===== config.mk =====
export PLATFORM = asap7
export DESIGN_NAME = decode_issue_stage
export DESIGN_NICKNAME = d
export VERILOG_FILES = /design/src/rtl/decode_issue_stage_pkg.sv /design/src/rtl/decode_issue_stage_scoreboard.sv /design/src/rtl/decode_issue_stage.sv
export SDC_FILE = /design/constraint.sdc
export NUM_CORES = 1
export LEC_CHECK = 0
export ABC_AREA = 1
export BUFFER_PORTS_ARGS = -buffer_cell BUFx4_ASAP7_75t_R
export CORE_MARGIN = 2.5
export CORE_UTILIZATION = 40
export CORNER = TC
export CTS_CLUSTER_DIAMETER = 20
export DETAILED_ROUTE_END_ITERATION = 10
export PLACE_DENSITY = 0.65
export RECOVER_POWER = 25
export SLEW_MARGIN = 30
export SYNTH_ARGS = -nofsm -noshare
export SYNTH_HDL_FRONTEND = slang
export SYNTH_SLANG_ARGS = --single-unit

===== constraint.sdc =====
# times in ps, capacitances in fF
create_clock -name clk -period 538 [get_ports clk]
set_clock_uncertainty 20 [all_clocks]
set_input_delay 53.8 -clock clk [delete_from_list [all_inputs] [get_ports clk]]
set_output_delay 53.8 -clock clk [all_outputs]
set_load 0.5 [all_outputs]

===== src/rtl/decode_issue_stage_pkg.sv =====
// Shared decode constants, ALU operation codes and immediate helper for the
// decode/issue stage.
package decode_pkg;

    localparam logic [6:0] OP_R    = 7'b0110011;
    localparam logic [6:0] OP_I    = 7'b0010011;

    localparam logic [6:0] F7_BASE = 7'b0000000;
    localparam logic [6:0] F7_ALT  = 7'b0100000;
    localparam logic [6:0] F7_M    = 7'b0000001;

    typedef enum logic [3:0] {
        ADD  = 4'd0,
        SLL  = 4'd1,
        SLT  = 4'd2,
        SLTU = 4'd3,
        XOR  = 4'd4,
        SRL  = 4'd5,
        OR   = 4'd6,
        AND  = 4'd7,
        SUB  = 4'd8,
        SRA  = 4'd9,
        MUL  = 4'd10,
        MULH = 4'd11,
        DIV  = 4'd12,
        REM  = 4'd13
    } opsel_e;

    function automatic logic [31:0] sext_imm_i(input logic [31:0] instr);
        return {{20{instr[31]}}, instr[31:20]};
    endfunction

endpackage


===== src/rtl/decode_issue_stage_scoreboard.sv =====
// Register-busy scoreboard: tracks in-flight destination registers and
// reports RAW/WAW hazards, with same-cycle writeback bypass.
module scoreboard
    import decode_pkg::*;
#(
    parameter  int unsigned NUM_REGS = 32,
    localparam int unsigned REG_AW   = $clog2(NUM_REGS)
) (
    input  logic              clk,
    input  logic              rst,
    input  logic              i_flush,
    input  logic              i_set,
    input  logic [REG_AW-1:0] i_set_rd,
    input  logic              i_clr,
    input  logic [REG_AW-1:0] i_clr_rd,
    input  logic [REG_AW-1:0] i_rs1,
    input  logic [REG_AW-1:0] i_rs2,
    input  logic [REG_AW-1:0] i_rd,
    input  logic              i_chk_rs2,
    input  logic              i_chk_rd,
    output logic              o_hazard
);

    logic [NUM_REGS-1:0] r_busy;
    logic [NUM_REGS-1:0] w_clr_mask;
    logic [NUM_REGS-1:0] w_set_mask;
    logic [NUM_REGS-1:0] w_busy_eff;
    logic [NUM_REGS-1:0] w_busy_next;

    // Writeback clears are applied before the lookup (bypass); a set after
    // the clear means a same-register set/clear leaves the bit busy.
    always_comb begin
        w_clr_mask = '0;
        w_set_mask = '0;
        if (i_clr) w_clr_mask[i_clr_rd] = 1'b1;
        if (i_set) w_set_mask[i_set_rd] = 1'b1;
        w_busy_eff    = r_busy & ~w_clr_mask;
        w_busy_eff[0] = 1'b0;
        w_busy_next    = w_busy_eff | w_set_mask;
        w_busy_next[0] = 1'b0;
    end

    assign o_hazard = w_busy_eff[i_rs1]
                    | (i_chk_rs2 & w_busy_eff[i_rs2])
                    | (i_chk_rd  & w_busy_eff[i_rd]);

    always_ff @(posedge clk) begin
        if (rst || i_flush) begin
            r_busy <= '0;
        end else begin
            r_busy <= w_busy_next;
        end
    end

endmodule


===== src/rtl/decode_issue_stage.sv =====
// Registered decode/issue stage: decodes RV32 R/I ALU instructions, stalls on
// scoreboard hazards and hands off to execute over a valid/ready pair.
module decode_issue_stage
    import decode_pkg::*;
#(
    parameter  int unsigned NUM_REGS    = 32,
    parameter  int unsigned OPSEL_W     = 4,
    parameter  int unsigned ENABLE_M    = 1,
    parameter  int unsigned STALL_CNT_W = 16,
    localparam int unsigned REG_AW      = $clog2(NUM_REGS)
) (
    input  logic                   clk,
    input  logic                   rst,
    input  logic                   in_valid,
    output logic                   in_ready,
    input  logic [31:0]            in_instr,
    output logic                   out_valid,
    input  logic                   out_ready,
    output logic [OPSEL_W-1:0]     out_opsel,
    output logic                   out_reg_write,
    output logic [REG_AW-1:0]      out_rd,
    output logic [REG_AW-1:0]      out_rs1,
    output logic [REG_AW-1:0]      out_rs2,
    output logic [31:0]            out_imm,
    output logic                   out_use_imm,
    output logic                   out_illegal,
    input  logic                   wb_valid,
    input  logic [REG_AW-1:0]      wb_rd,
    input  logic                   flush,
    output logic [STALL_CNT_W-1:0] stall_count
);

    logic [6:0]        w_opcode;
    logic [6:0]        w_f7;
    logic [2:0]        w_f3;
    logic [REG_AW-1:0] w_rd;
    logic [REG_AW-1:0] w_rs1;
    logic [REG_AW-1:0] w_rs2;
    logic              w_is_r;
    logic              w_is_i;
    opsel_e            w_opsel;
    logic              w_illegal;
    logic              w_reg_write;
    logic [31:0]       w_imm;
    logic              w_hazard;
    logic              w_accept;

    logic                   r_valid;
    logic [OPSEL_W-1:0]     r_opsel;
    logic                   r_reg_write;
    logic [REG_AW-1:0]      r_rd;
    logic [REG_AW-1:0]      r_rs1;
    logic [REG_AW-1:0]      r_rs2;
    logic [31:0]            r_imm;
    logic                   r_use_imm;
    logic                   r_illegal;
    logic [STALL_CNT_W-1:0] r_stall;

    assign w_opcode = in_instr[6:0];
    assign w_f3     = in_instr[14:12];
    assign w_f7     = in_instr[31:25];
    assign w_is_r   = (w_opcode == OP_R);
    assign w_is_i   = (w_opcode == OP_I);
    assign w_rd     = REG_AW'(in_instr[11:7]);
    assign w_rs1    = REG_AW'(in_instr[19:15]);
    assign w_rs2    = w_is_i ? '0 : REG_AW'(in_instr[24:20]);
    assign w_imm    = w_is_i ? sext_imm_i(in_instr) : '0;

    always_comb begin
        w_opsel   = ADD;
        w_illegal = 1'b0;
        unique case (1'b1)
            w_is_r: begin
                if (w_f7 == F7_BASE) begin
                    w_opsel = opsel_e'({1'b0, w_f3});
                end else if (w_f7 == F7_ALT && w_f3 == 3'b000) begin
                    w_opsel = SUB;
                end else if (w_f7 == F7_ALT && w_f3 == 3'b101) begin
                    w_opsel = SRA;
                end else if (w_f7 == F7_M && ENABLE_M != 0) begin
                    case (w_f3)
                        3'b000:  w_opsel = MUL;
                        3'b001:  w_opsel = MULH;
                        3'b100:  w_opsel = DIV;
                        3'b110:  w_opsel = REM;
                        default: w_illegal = 1'b1;
                    endcase
                end else begin
                    w_illegal = 1'b1;
                end
            end
            // Shift-immediates reuse imm[11:5] (the funct7 slot) as a qualifier.
            w_is_i: begin
                case (w_f3)
                    3'b001: begin
                        if (w_f7 == F7_BASE) w_opsel = SLL;
                        else                 w_illegal = 1'b1;
                    end
                    3'b101: begin
                        if (w_f7 == F7_BASE)     w_opsel = SRL;
                        else if (w_f7 == F7_ALT) w_opsel = SRA;
                        else                     w_illegal = 1'b1;
                    end
                    default: w_opsel = opsel_e'({1'b0, w_f3});
                endcase
            end
            default: w_illegal = 1'b1;
        endcase
        if (w_illegal) w_opsel = ADD;
    end

    assign w_reg_write = !w_illegal && (w_rd != '0);

    scoreboard #(
        .NUM_REGS (NUM_REGS)
    ) u_scoreboard (
        .clk       (clk),
        .rst       (rst),
        .i_flush   (flush),
        .i_set     (w_accept & w_reg_write),
        .i_set_rd  (w_rd),
        .i_clr     (wb_valid),
        .i_clr_rd  (wb_rd),
        .i_rs1     (w_rs1),
        .i_rs2     (w_rs2),
        .i_rd      (w_rd),
        .i_chk_rs2 (w_is_r),
        .i_chk_rd  (w_reg_write),
        .o_hazard  (w_hazard)
    );

    assign in_ready = !rst && !flush && !w_hazard && (!r_valid || out_ready);
    assign w_accept = in_valid && in_ready;

    always_ff @(posedge clk) begin
        if (rst) begin
            r_valid     <= 1'b0;
            r_opsel     <= '0;
            r_reg_write <= 1'b0;
            r_rd        <= '0;
            r_rs1       <= '0;
            r_rs2       <= '0;
            r_imm       <= '0;
            r_use_imm   <= 1'b0;
            r_illegal   <= 1'b0;
        end else if (flush) begin
            r_valid <= 1'b0;
        end else if (w_accept) begin
            r_valid     <= 1'b1;
            r_opsel     <= OPSEL_W'(w_opsel);
            r_reg_write <= w_reg_write;
            r_rd        <= w_rd;
            r_rs1       <= w_rs1;
            r_rs2       <= w_rs2;
            r_imm       <= w_imm;
            r_use_imm   <= w_is_i;
            r_illegal   <= w_illegal;
        end else if (out_ready) begin
            r_valid <= 1'b0;
        end
    end

    always_ff @(posedge clk) begin
        if (rst) begin
            r_stall <= '0;
        end else if (in_valid && w_hazard && !flush && !(&r_stall)) begin
            r_stall <= r_stall + STALL_CNT_W'(1);
        end
    end

    assign out_valid     = r_valid;
    assign out_opsel     = r_opsel;
    assign out_reg_write = r_reg_write;
    assign out_rd        = r_rd;
    assign out_rs1       = r_rs1;
    assign out_rs2       = r_rs2;
    assign out_imm       = r_imm;
    assign out_use_imm   = r_use_imm;
    assign out_illegal   = r_illegal;
    assign stall_count   = r_stall;

endmodule


Word-level counts from Yosys, hierarchy flattened

Cells that the tools add are included.

Flip-flop bits (word level): 103
Output and inout bits: 72
Logic and storage cells: 101

Add/subtract/negate cells: 1
Order comparisons: 6
Equality and inequality tests: 8
Muxes and demuxes: 37
Bitwise gates (word level): 9
Reductions and logical operators: 28

Operators by type and width:

| cell                                                               | count |
|---|---|
| two-way mux 32 bit                                                 | 3 |
| bitwise AND 32 bit                                                 | 1 |
| NOT 32 bit                                                         | 1 |
| bitwise OR 32 bit                                                  | 1 |
| two-way mux 4 bit                                                  | 7 |
| < comparator 5 x 6 -> 1 bit (second input constant)                | 4 |
| adder 16 x 1 -> 16 bit (second input constant)                     | 1 |
| two-way mux 1 bit                                                  | 16 |
| one-hot mux 4 bit (2 select lines)                                 | 2 |
| one-hot mux 4 bit (4 select lines)                                 | 1 |
| AND reduction 16 bit                                               | 1 |
| binary-select mux 1 bit (select 5 bit)                             | 3 |
| == test 7 x 6 -> 1 bit (second input constant)                     | 2 |
| logical AND 1 bit                                                  | 12 |
| demux 1 bit (select 5 bit)                                         | 2 |
| greater-or-equal comparator 5 x 1 -> 1 bit (second input constant) | 2 |
| == test 3 bit (second input constant)                              | 3 |
| == test 7 x 1 -> 1 bit (second input constant)                     | 1 |
| == test 7 x 5 -> 1 bit (second input constant)                     | 1 |
| logical NOT 7 bit                                                  | 1 |
| logical NOT 1 bit                                                  | 6 |
| two-way mux 5 bit                                                  | 1 |
| nonzero test 5 bit                                                 | 1 |
| one-hot mux 1 bit (2 select lines)                                 | 2 |
| 10 further kinds                                                   | 14 |

Logic depth before layout (Yosys ltp)

Gate-level depths: netlist of the first run.

Word-level depth: 19
Mapped depth: 18
Mapped depth without buffers: 15

Cells and area by module

From an unflattened synthesis of the first run, not the netlist that was laid out.

Cells, all modules: 789
Area, all modules: 89.317 um^2

By module, submodules not included:

| module             | times used | cells each | area each (um^2) | sequential area each (um^2) |
|---|---|---|---|---|
| scoreboard         | 1          | 407        | 45.081           | 9.040 |
| decode_issue_stage | 1          | 382        | 44.236           | 14.872 |

Worst setup path after synthesis of the first run

Ideal clock, no wire load.

Kind: register -> register
Start: reg r_stall[0], in the netlist stall_count[0]
End: reg r_stall[13], in the netlist stall_count[13]
Setup time: 21.5 ps
Arrival time: 377.4 ps
Data required time: 496.5 ps
Slack: 119.1 ps
Stages on the path, launching flop included: 17
Cells stage by stage: DFFHQNx1 > NOR2x1 > AND2x2 > NAND2x2 > NOR2x1 > NAND2x1 > NOR2x1 > NAND2x1 > NOR2x1 > AND2x2 > NAND3x2 > NOR3x1 > AOI21x1 > BUFx6f > BUFx12f > NAND3x1 > AOI21x1

Word-level cells in the longest chain between the ends: 3
Elaborated cells on any way between the ends: 4
Classes of those cells: 1 x add/sub; 3 x reduce/logical

Ends and longest elaborated chain:

| item                                                                           | RTL line                  | text |
|---|---|---|
| start: declaration                                                             | decode_issue_stage.sv:57  | `logic [STALL_CNT_W-1:0] r_stall;` |
| start signal: assignment                                                       | decode_issue_stage.sv:167 | `r_stall <= r_stall + STALL_CNT_W'(1);` |
| parallel branches: the longest is 3 deep, another holds adder 16 x 1 -> 16 bit | --                        |  |

Several ways; the timed one is not identified.
A chain may end at the register's enable or synchronous reset.

Worst setup path in the final report of the first run

Start: in in_instr[8]
End: out in_ready

Word-level cells in the longest chain between the ends: 7
Elaborated cells on any way between the ends: 9
Classes of those cells: 2 x mux; 2 x bitwise; 5 x reduce/logical

Ends and longest elaborated chain:

| item                                                                         | RTL line                                                       | text |
|---|---|---|
| start: declaration                                                           | decode_issue_stage.sv:16                                       | `input logic [31:0] in_instr,` |
| binary-select mux 1 bit (select 5 bit) or nonzero test 5 bit (tied branches) | decode_issue_stage_scoreboard.sv:45, decode_issue_stage.sv:112 |  |
| two-way mux 1 bit (implied by the code) or logical AND 1 bit (tied branches) | decode_issue_stage_scoreboard.sv:45, decode_issue_stage.sv:112 |  |
| bitwise AND 1 bit (*)                                                        | decode_issue_stage_scoreboard.sv:45                            | `\| (i_chk_rd & w_busy_eff[i_rd]);` |
| bitwise OR 1 bit (*)                                                         | decode_issue_stage_scoreboard.sv:45                            |  |
| logical NOT 1 bit (*)                                                        | decode_issue_stage.sv:132                                      | `assign in_ready = !rst && !flush && !w_hazard && (!r_valid \|\| out_ready);` |
| logical AND 1 bit (*) (2 in a row)                                           | decode_issue_stage.sv:132                                      |  |
| end: declaration                                                             | decode_issue_stage.sv:15                                       | `output logic in_ready,` |

Mark *: on every way between the ends. The rest lies on a longest branch, timed or not. The select of a mux whose other input is x is not followed.

==> results of run 1 <==
[power groups by stage]
stage	Clock (mW)	Combinational, mW	Sequential (mW)
floorplan	0	0.0680	0.190
global placement	0	0.0807	0.190
detailed placement	0	0.0809	0.190
CTS	0.137	0.0833	0.182
global route	0.142	0.0870	0.182
finish	0.134	0.0828	0.182
[placed cells by master, fill, tap and decap left out, types with 19 or more instances in the layout]
cell type	instances
BUFx4	123
INVx1	129
AO21x1	31
DFFHQNx1	82
AND2x2	34
NAND2x1	70
NAND3x1	65
NOR2x1	86
OAI21x1	75
AOI21x1	128
BUFx2	19
[metal layers]
layer	up-vias	global-route usage, %
M5	0	2.61
M2	3901	14.2
M3	300	12.4
M1	2897	-
M6	0	0
M7	-	0
M4	96	1.89
[through the flow]
step,utilization [%],hold slack (ps)
floorplan,-,37.0
global placement,44.7,44.4
detailed placement,44.7,45.0
CTS,46.2,0.824
global route,46.2,0.786
finish,46.2,4.88
[worst max-delay path: stages]
cell and delay [ps]:
BUFx2 13, BUFx4 26, INVx2 10, NOR2x1 56, NAND2x1 25, NOR2x1 17
NOR2x1 15, NAND2x1 17, NOR2x1 15, NAND2x1 14, NOR2x1 12, AOI21x1 21
NOR2x2 22, NAND3x2 21, INVx2 23, BUFx4 34
[sequential cells by signal, indices dropped and copies added (netlist names)]
register / count
out_rs1: 5
out_illegal: 1
out_imm: 12
out_valid: 1
u_scoreboard.r_busy: 31
out_use_imm: 1
out_rd: 5
out_reg_write: 1
stall_count: 16
out_opsel: 4
out_rs2: 5
[cell type report]
type / instances / area (um^2) / area share, %
inverter: 150 / 7.01 / 6.07
clock buffer: 10 / 1.36 / 1.17
sequential: 82 / 23.9 / 20.7
tap: 116 / 3.38 / 2.93
timing repair buffer: 145 / 14.2 / 12.3
multi-input combinational: 564 / 64.6 / 55.9
clock inverter: 6 / 1.08 / 0.934
[cell usage after synthesis, drive strengths merged (7+ instances only)]
library cell | n | share of area, %
AO21 | 31 | 2.6
BUF | 67 | 7.3
NOR3 | 7 | 1.2
AND3 | 13 | 1.1
DFFHQN | 82 | 23
NOR2 | 90 | 7.9
NAND2 | 77 | 6.9
AND2 | 35 | 3.0
AOI21 | 128 | 14
OAI21 | 75 | 8.5
XOR2 | 14 | 2.2
NAND3 | 74 | 13
INV | 150 | 6.8
OA21 | 8 | 0.79
[cell families (layout without fill, tap and decap cells)]
logic type | after synthesis | after routing
AND/OR/NAND/NOR | 303 | 303
AO/OA/AOI/OAI | 247 | 247
buffers and inverters | 217 | 311
flip-flops | 82 | 82
XOR/XNOR | 14 | 14
[worst max-delay path by stage]
| stage | start | end | slack (ps) | depth (start not counted) |
|---|---|---|---|---|
| 2_1_floorplan | stall_count[0]$_SDFFE_PP0P_ | stall_count[13]$_SDFFE_PP0P_ | 119 | 16 |
| 3_3_place_gp | in_instr[6] | u_scoreboard.r_busy[12]$_SDFF_PP0_ | 62 | 16 |
| 3_5_place_dp | in_instr[6] | out_rs2[0]$_SDFFE_PP0P_ | 60 | 16 |
| 4_1_cts | in_instr[8] | in_ready | 64 | 16 |
| 5_1_grt | in_instr[8] | in_ready | 46 | 16 |
| 6_report | in_instr[8] | in_ready | 61 | 16 |
[repair_timing]
action,4_1_cts,5_1_grt
hold buffers,18,1
endpoints found under the hold margin,18,1
setup endpoints to repair,0,0
==> results.toml, run 1 <==
[hold_path]
whs_path_depth = 3
hold_end = "out_imm[0]$_SDFFE_PP0P_"
worstHoldStart = "in_instr[20]"
hp-class = "input port to register"

[synth]
synthArstFlopShare_pct = 0
synth_comb_area_leader = "simple AND/OR/NAND/NOR gates"
ys_seq_area_share_pct = 23.2
synth_xor_area_share_pct = 2.18
ys.warnings.count = 1
yosysUniqueCellTypes = 34
synth_fa_ha_area_share_pct = 0
synth_area_um2 = 103
postSynthCellCount = 863
ys_ff_latch = 82
syn_nets = 906
yosys.area_share.simple_pct = 33.4
syn_area_per_cell_um2 = 0.119
synthFlopType = "DFFHQNx1"
synth_compound_area_share_pct = 27.1

[pwr]
ir_drop_uv = 1980
sw_frac_of_total_pct = 33.6
p_leak_nw = 103
switchingPower_uw = 134
p_comb_share_pct = 20.7
total_power_uw = 400
pwr-share-clk_pct = 33.6
powerDensity_nw_per_um2 = 3460
internal_power_uw = 265
seqPwrFrac_pct = 45.7

[route]
wl_m2_um = 928
drt_first_iter_violations = 108
drt-wirelength-per-cell_um = 2.17
drtAntennaViolNets = 0
first_pass_iters = 4
wl_m3_um = 1080
drc = 0
via_per_inst = 6.70
via_count = 7194
dr_wl_m4_um = 157
drt-total-wl_um = 2330
dr.max_layer_used = "M5"

[layout]
areaGrowthSynthToFinish_pct = 12.2
drive_gt1_share_pct = 27.5
fin_cells = 1073
fillers = 1357
fin_nets = 995
final_cell_area_um2 = 116
antenna_cells = 0

[floorplanning]
die_height_um = 21.0
start_util_pct = 41.2
die_area_um2 = 443
io_pins = 115
row_count = 58
die_w_um = 21.0
coreArea_um2 = 250

[global_routing]
grt_max_degree = 35
grt_pass1_vias = 6619
overflow = 0
grtUsageTotal_pct = 6.39
grt_pass1_wl_um = 3580

[setup_path]
r2r-start = "stall_count[0]$_SDFFE_PP0P_"
cp.required_ps = 464
regToRegEndpoint = "stall_count[11]$_SDFFE_PP0P_"
worstSetupStartpointType = "input port"
r2r_cells = 15
worstPathMaxFanout = 12
reg2reg_setup_slack_ps = 71
cp-end-kind = "output port"
setup.worst_path.class = "input port to output port"
crit_arrival_ps = 403

[sta]
timing.final.crit_period_ps = 477
min_period_over_period_pct = 88.6
maxSlewHeadroom_pct = 50.6
setup_viol = 0
final-hold-violation-count = 0
fmaxAchievable_mhz = 2100
rsz0062_at_grt = "no"
worst_pin_slew_ps = 158
timing.final.ws_setup_ps = 61.3
tns_ps = 0
final_max_slew_viol_count = 0

[place]
placed_area_um2 = 112
preCtsSetupSlack_ps = 60.0
dp_cells = 1038
numPortBuffers = 114
place_hpwl_um = 1890
gp_congestion = 0.581

[clock_network]
clk_pin_slew_ps = 31
htreeDepth = 3
cts_tree = "built"
cts-resized-gates = 0
cts_sinks = 82
cts_buffer_depth = 2
cts_setup_buffers = 0
clock_latency_ps = 69
cts-buffers-inserted = 9
cts_root_buffer = "BUFx4"

[run]
drv_cap = 0

[status]
outcome = "completed"
Power figures use the tool's default switching activity.
==> run 2, diff against run 1 <==
--- a/config.mk
+++ b/config.mk
@@ -8,11 +8,11 @@
 export ABC_AREA = 1
 export BUFFER_PORTS_ARGS = -buffer_cell BUFx4_ASAP7_75t_R
 export CORE_MARGIN = 2.5
-export CORE_UTILIZATION = 40
+export CORE_UTILIZATION = 55
 export CORNER = TC
 export CTS_CLUSTER_DIAMETER = 20
 export DETAILED_ROUTE_END_ITERATION = 10
-export PLACE_DENSITY = 0.65
+export PLACE_DENSITY = 0.82
 export RECOVER_POWER = 25
 export SLEW_MARGIN = 30
 export SYNTH_ARGS = -nofsm -noshare
==> results.toml, run 2 (synthesis gave the netlist of run 1 again) <==
[status]
outcome = "completed"

[pwr]
seqPwrFrac_pct = 42.3
pwr-share-clk_pct = 38.6
powerDensity_nw_per_um2 = 3740
internal_power_uw = 302
p_leak_nw = 104
sw_frac_of_total_pct = 30.0
ir_drop_uv = 1640
switchingPower_uw = 130
p_comb_share_pct = 19.1

[layout]
fillers = 969
most-common-layout-cells = "129 x INVx1, 128 x AOI21x1, 123 x BUFx4"
fin_util_pct = 64.1
top_register = "u_scoreboard.r_busy"
antenna_cells = 0
final_common_cell = "INVx1"
multi_input_area_um2 = 64.6
final-seq-area_um2 = 23.9
fin_nets = 993
fin_cells = 1053
areaGrowthSynthToFinish_pct = 12.1
largest_reg_flops = 31
drive_gt1_share_pct = 27.3

[place]
dp_cells = 1020
numPortBuffers = 114
gp_congestion = 0.572
place_hpwl_um = 1800

[route]
first_pass_iters = 3
drt-wirelength-per-cell_um = 2.12
via_per_inst = 6.85
drtAntennaViolNets = 0
via_count = 7214
drt_first_iter_violations = 120
drt-total-wl_um = 2240
drc = 0

[setup_path]
regToRegEndpoint = "stall_count[4]$_SDFFE_PP0P_"
slowest_delay_ps = 54
cp_num_cells = 16
r2r-start = "stall_count[0]$_SDFFE_PP0P_"
path_cells = "BUFx2 > BUFx4 > INVx2 > NOR2x1 > NAND2x1 > NOR2x1 > NOR2x1 > NAND2x1 > NOR2x1 > NAND2x1 > NOR2x1 > AOI21x1 > NOR2x2 > NAND3x2 > INVx2 > BUFx4"
crit_arrival_ps = 417
worstSetupStartpointType = "input port"
critPathSlowestCell = "NOR2x1"
path_common_cell = "NOR2x1"
worstPathMaxFanout = 18
setup.worst_path.class = "input port to output port"
cp-end-kind = "output port"
timing.critical_path.from = "in_instr[8]"
critPathCapture = "in_ready"
path_buf_inv = 5
r2r_cells = 15
cp.required_ps = 464
cp_top_family = "simple AND/OR/NAND/NOR gates"
reg2reg_setup_slack_ps = 54

[clock_network]
cts_root_buffer = "BUFx4"
cts_buffer_depth = 2
cts_sinks = 82
clk_pin_slew_ps = 30
htreeDepth = 3
cts_tree = "built"
cts-buffers-inserted = 9
cts_setup_buffers = 0
clock_latency_ps = 67

[run]
drv_cap = 0

[hold_path]
hp-class = "input port to register"

[global_routing]
grtUsageTotal_pct = 7.73
grt_max_degree = 35
grt_pass1_wl_um = 3460
overflow = 0
grt_pass1_vias = 6724

[sta]
fmaxAchievable_mhz = 2040
tns_ps = 0
maxSlewHeadroom_pct = 50.3
rsz0062_at_grt = "no"
timing.final.crit_period_ps = 491
final-hold-violation-count = 0
setup_viol = 0
worst_pin_slew_ps = 159
min_period_over_period_pct = 91.3
final_max_slew_viol_count = 0

[floorplanning]
die_height_um = 18.7
io_pins = 115
die_area_um2 = 349
coreArea_um2 = 180
start_util_pct = 57.2
row_count = 49
die_w_um = 18.7
run 2: changes by cell type in the layout (fill, tap and decap cells not counted):
cell / delta
BUFx4f: +1
BUFx6f: +2
BUFx2: -2
BUFx24: +2
BUFx3: -2
CKINVDCx5p33: -1
INVx3: -1
INVx6: -2
INVx5: +1
run 2: layout make-up:
type / instances / share of cell area (%)
tap: 98 / 2.47
inverter: 150 / 6.07
clock buffer: 13 / 2.03
clock inverter: 3 / 0.480
timing repair buffer: 143 / 12.3
multi-input combinational: 564 / 55.9
sequential: 82 / 20.7
run 2: what timing repair did:
| action | CTS | global route |
|---|---|---|
| gates resized for setup | 0 | 0 |
| hold endpoints to repair | 17 | 0 |
| hold buffers | 17 | 0 |
run 2: power by group through the flow:
stage / Sequential [mW] / Combinational, mW / Clock [mW]
2_1_floorplan: 0.190 / 0.0680 / 0
3_3_place_gp: 0.190 / 0.0801 / 0
3_5_place_dp: 0.190 / 0.0803 / 0
4_1_cts: 0.183 / 0.0827 / 0.167
5_1_grt: 0.182 / 0.0861 / 0.172
6_report: 0.182 / 0.0823 / 0.167
run 2: how the worst min path moves through the flow:
stage | startpoint | endpoint | depth (start not counted)
after floorplan | in_instr[8] | out_rd[1]$_SDFFE_PP0P_ | 2
after global placement | u_scoreboard.r_busy[4]$_SDFF_PP0_ | u_scoreboard.r_busy[4]$_SDFF_PP0_ | 3
after detailed placement | u_scoreboard.r_busy[4]$_SDFF_PP0_ | u_scoreboard.r_busy[4]$_SDFF_PP0_ | 3
after CTS | in_instr[11] | out_rd[4]$_SDFFE_PP0P_ | 3
after global routing | in_instr[11] | out_rd[4]$_SDFFE_PP0P_ | 3
final | in_instr[11] | out_rd[4]$_SDFFE_PP0P_ | 3
run 2: tightest hold or removal path, cell delays in order:
cell and delay [ps]:
BUFx4 25, INVx1 15, AOI21x1 12
run 2: routing by layer:
metal	vias to the layer above	wire, um	track usage (%)
M1	2894	-	-
M2	3842	813	16.6
M3	375	1080	15.5
M4	103	192	2.19
M5	0	147	3.27
M6	0	0	0
M7	-	0	0
run 2: stage by stage:
step / cell area (um^2) / power, mW / setup slack (ps) / hold WS (ps)
after floorplan: 103 / 0.258 / 119 / 37.0
after global placement: 111 / 0.271 / 57.6 / 45.5
after detailed placement: 111 / 0.271 / 55.5 / 46.2
after CTS: 116 / 0.432 / 50.0 / 0.985
after global routing: 115 / 0.441 / 30.5 / 1.70
final: 115 / 0.431 / 46.8 / 0.330
==> run 3, diff against run 2 <==
--- a/config.mk
+++ b/config.mk
@@ -13,7 +13,7 @@
 export CTS_CLUSTER_DIAMETER = 20
 export DETAILED_ROUTE_END_ITERATION = 10
 export PLACE_DENSITY = 0.82
-export RECOVER_POWER = 25
+export RECOVER_POWER = 50
 export SLEW_MARGIN = 30
 export SYNTH_ARGS = -nofsm -noshare
 export SYNTH_HDL_FRONTEND = slang
==> results.toml, run 3 (synthesis gave the netlist of run 1 again) <==
[sta]
maxSlewHeadroom_pct = 48.8
final-hold-violation-count = 0
min_period_over_period_pct = 92.2
setup_viol = 0
rsz0062_at_grt = "no"
fmaxAchievable_mhz = 2020
worst_pin_slew_ps = 164
timing.final.ws_setup_ps = 41.8
tns_ps = 0
timing.final.crit_period_ps = 496
final_max_slew_viol_count = 0

[setup_path]
cp-end-kind = "output port"
cp.required_ps = 464
r2r_cells = 15
worstPathMaxFanout = 18
setup.worst_path.class = "input port to output port"
crit_arrival_ps = 422
timing.critical_path.from = "in_instr[8]"
r2r-start = "stall_count[0]$_SDFFE_PP0P_"
worstSetupStartpointType = "input port"

[global_routing]
use_m4_pct = 2.19
grtUsageTotal_pct = 7.73
grt_pass1_wl_um = 3460
m2_usage_pct = 16.6
grt_pass1_vias = 6724
m3_usage_pct = 15.5
busiest_layer = "M2"
overflow = 0
grt_max_degree = 35

[clock_network]
cts-hold-fix-buffers = 17
cts-buffers-inserted = 9
cts_buffer_depth = 2
clock_latency_ps = 67
cts_tree = "built"
clk_pin_slew_ps = 29
cts_sinks = 82
cts_setup_buffers = 0
cts-resized-gates = 0
htreeDepth = 3
cts_root_buffer = "BUFx4"

[layout]
final_cell_area_um2 = 115
fin_nets = 993
antenna_cells = 0
most-common-layout-cells = "131 x INVx1, 128 x AOI21x1, 123 x BUFx4"
areaGrowthSynthToFinish_pct = 11.9
largest_reg_flops = 31
top_register = "u_scoreboard.r_busy"
final_common_cell = "INVx1"
drive_gt1_share_pct = 26.8

[place]
numPortBuffers = 114
gp_congestion = 0.572
preCtsSetupSlack_ps = 55.5
place_hpwl_um = 1800
placed_area_um2 = 111

[floorplanning]
start_util_pct = 57.2
row_count = 49
coreArea_um2 = 180
die_height_um = 18.7
die_w_um = 18.7
io_pins = 115
die_area_um2 = 349

[route]
via_count = 7117
via_per_inst = 6.76
drt-total-wl_um = 2240
drtAntennaViolNets = 0
first_pass_iters = 3
drc = 0
drt_first_iter_violations = 111
drt-wirelength-per-cell_um = 2.12

[status]
outcome = "completed"

[hold_path]
whs_path_depth = 3
worstHoldStart = "in_instr[11]"
hp-class = "input port to register"

[pwr]
ir_drop_uv = 1640
p_leak_nw = 104
powerDensity_nw_per_um2 = 3740

[run]
drv_cap = 0
-- run 3: cell types whose count changed in the layout (fill, tap and decap cells not counted) --
cell     before  now
NAND2x1      70   71
INVx1       129  131
INVx2        15   13
NAND2x2       7    6
NOR2x2        4    2
NOR2x1       86   88
-- run 3: area by class of cell --
class	count	area (um^2)
fillers	973	64.8
multi-input cells	564	64.4
flip-flops and latches	82	23.9
repair buffers	143	14.2
inverters	150	6.98
well taps	98	2.86
clock buffers	13	2.35
clock inverters	3	0.554
-- run 3: path summary, 6_finish.rpt --
path | endpoint | slack [ps]
setup / recovery | in_ready | 42
hold / removal | out_rd[4]$_SDFFE_PP0P_ | 1
setup reg to reg | stall_count[4]$_SDFFE_PP0P_ | 53
hold reg to reg | out_rs1[4]$_SDFFE_PP0P_ | 46
-- run 3: critical path: stages --
cell     delay, ps
BUFx2           15
BUFx4           28
INVx1           17
NOR2x1          49
NAND2x1         39
NOR2x1          20
NOR2x1          15
NAND2x1         11
NOR2x1          14
NAND2x1         11
NOR2x1          13
AOI21x1         13
NOR2x1          25
NAND3x2         16
INVx2           34
BUFx4           40
-- run 3: power by group --
part / total, mW / switching (mW) / leakage (nW) / internal (mW)
clock: 0.166 / 0.0734 / 3.79 / 0.0929
sequential: 0.182 / 0.000706 / 18.0 / 0.182
combinational: 0.0819 / 0.0549 / 82.4 / 0.0269
total: 0.431 / 0.129 / 104 / 0.302
-- run 3: layer usage --
layer  up-vias  wire length, um
M7           -                0
M6           0                0
M5           0              147
M4         103              192
M3         368             1080
M2        3751              817
M1        2895                -
-- run 3: per-stage QoR --
| step | cells | hold slack [ps] | util, % | power (mW) |
|---|---|---|---|---|
| finish | 1053 | 1.44 | 64.0 | 0.431 |
| global route | 1053 | 1.70 | 64.0 | 0.440 |
| CTS | 1053 | 0.985 | 64.2 | 0.432 |
| detailed placement | 1020 | 46.2 | 61.9 | 0.271 |
| global placement | 1020 | 45.5 | 61.9 | 0.271 |
| floorplan | 863 | 37.0 | - | 0.258 |
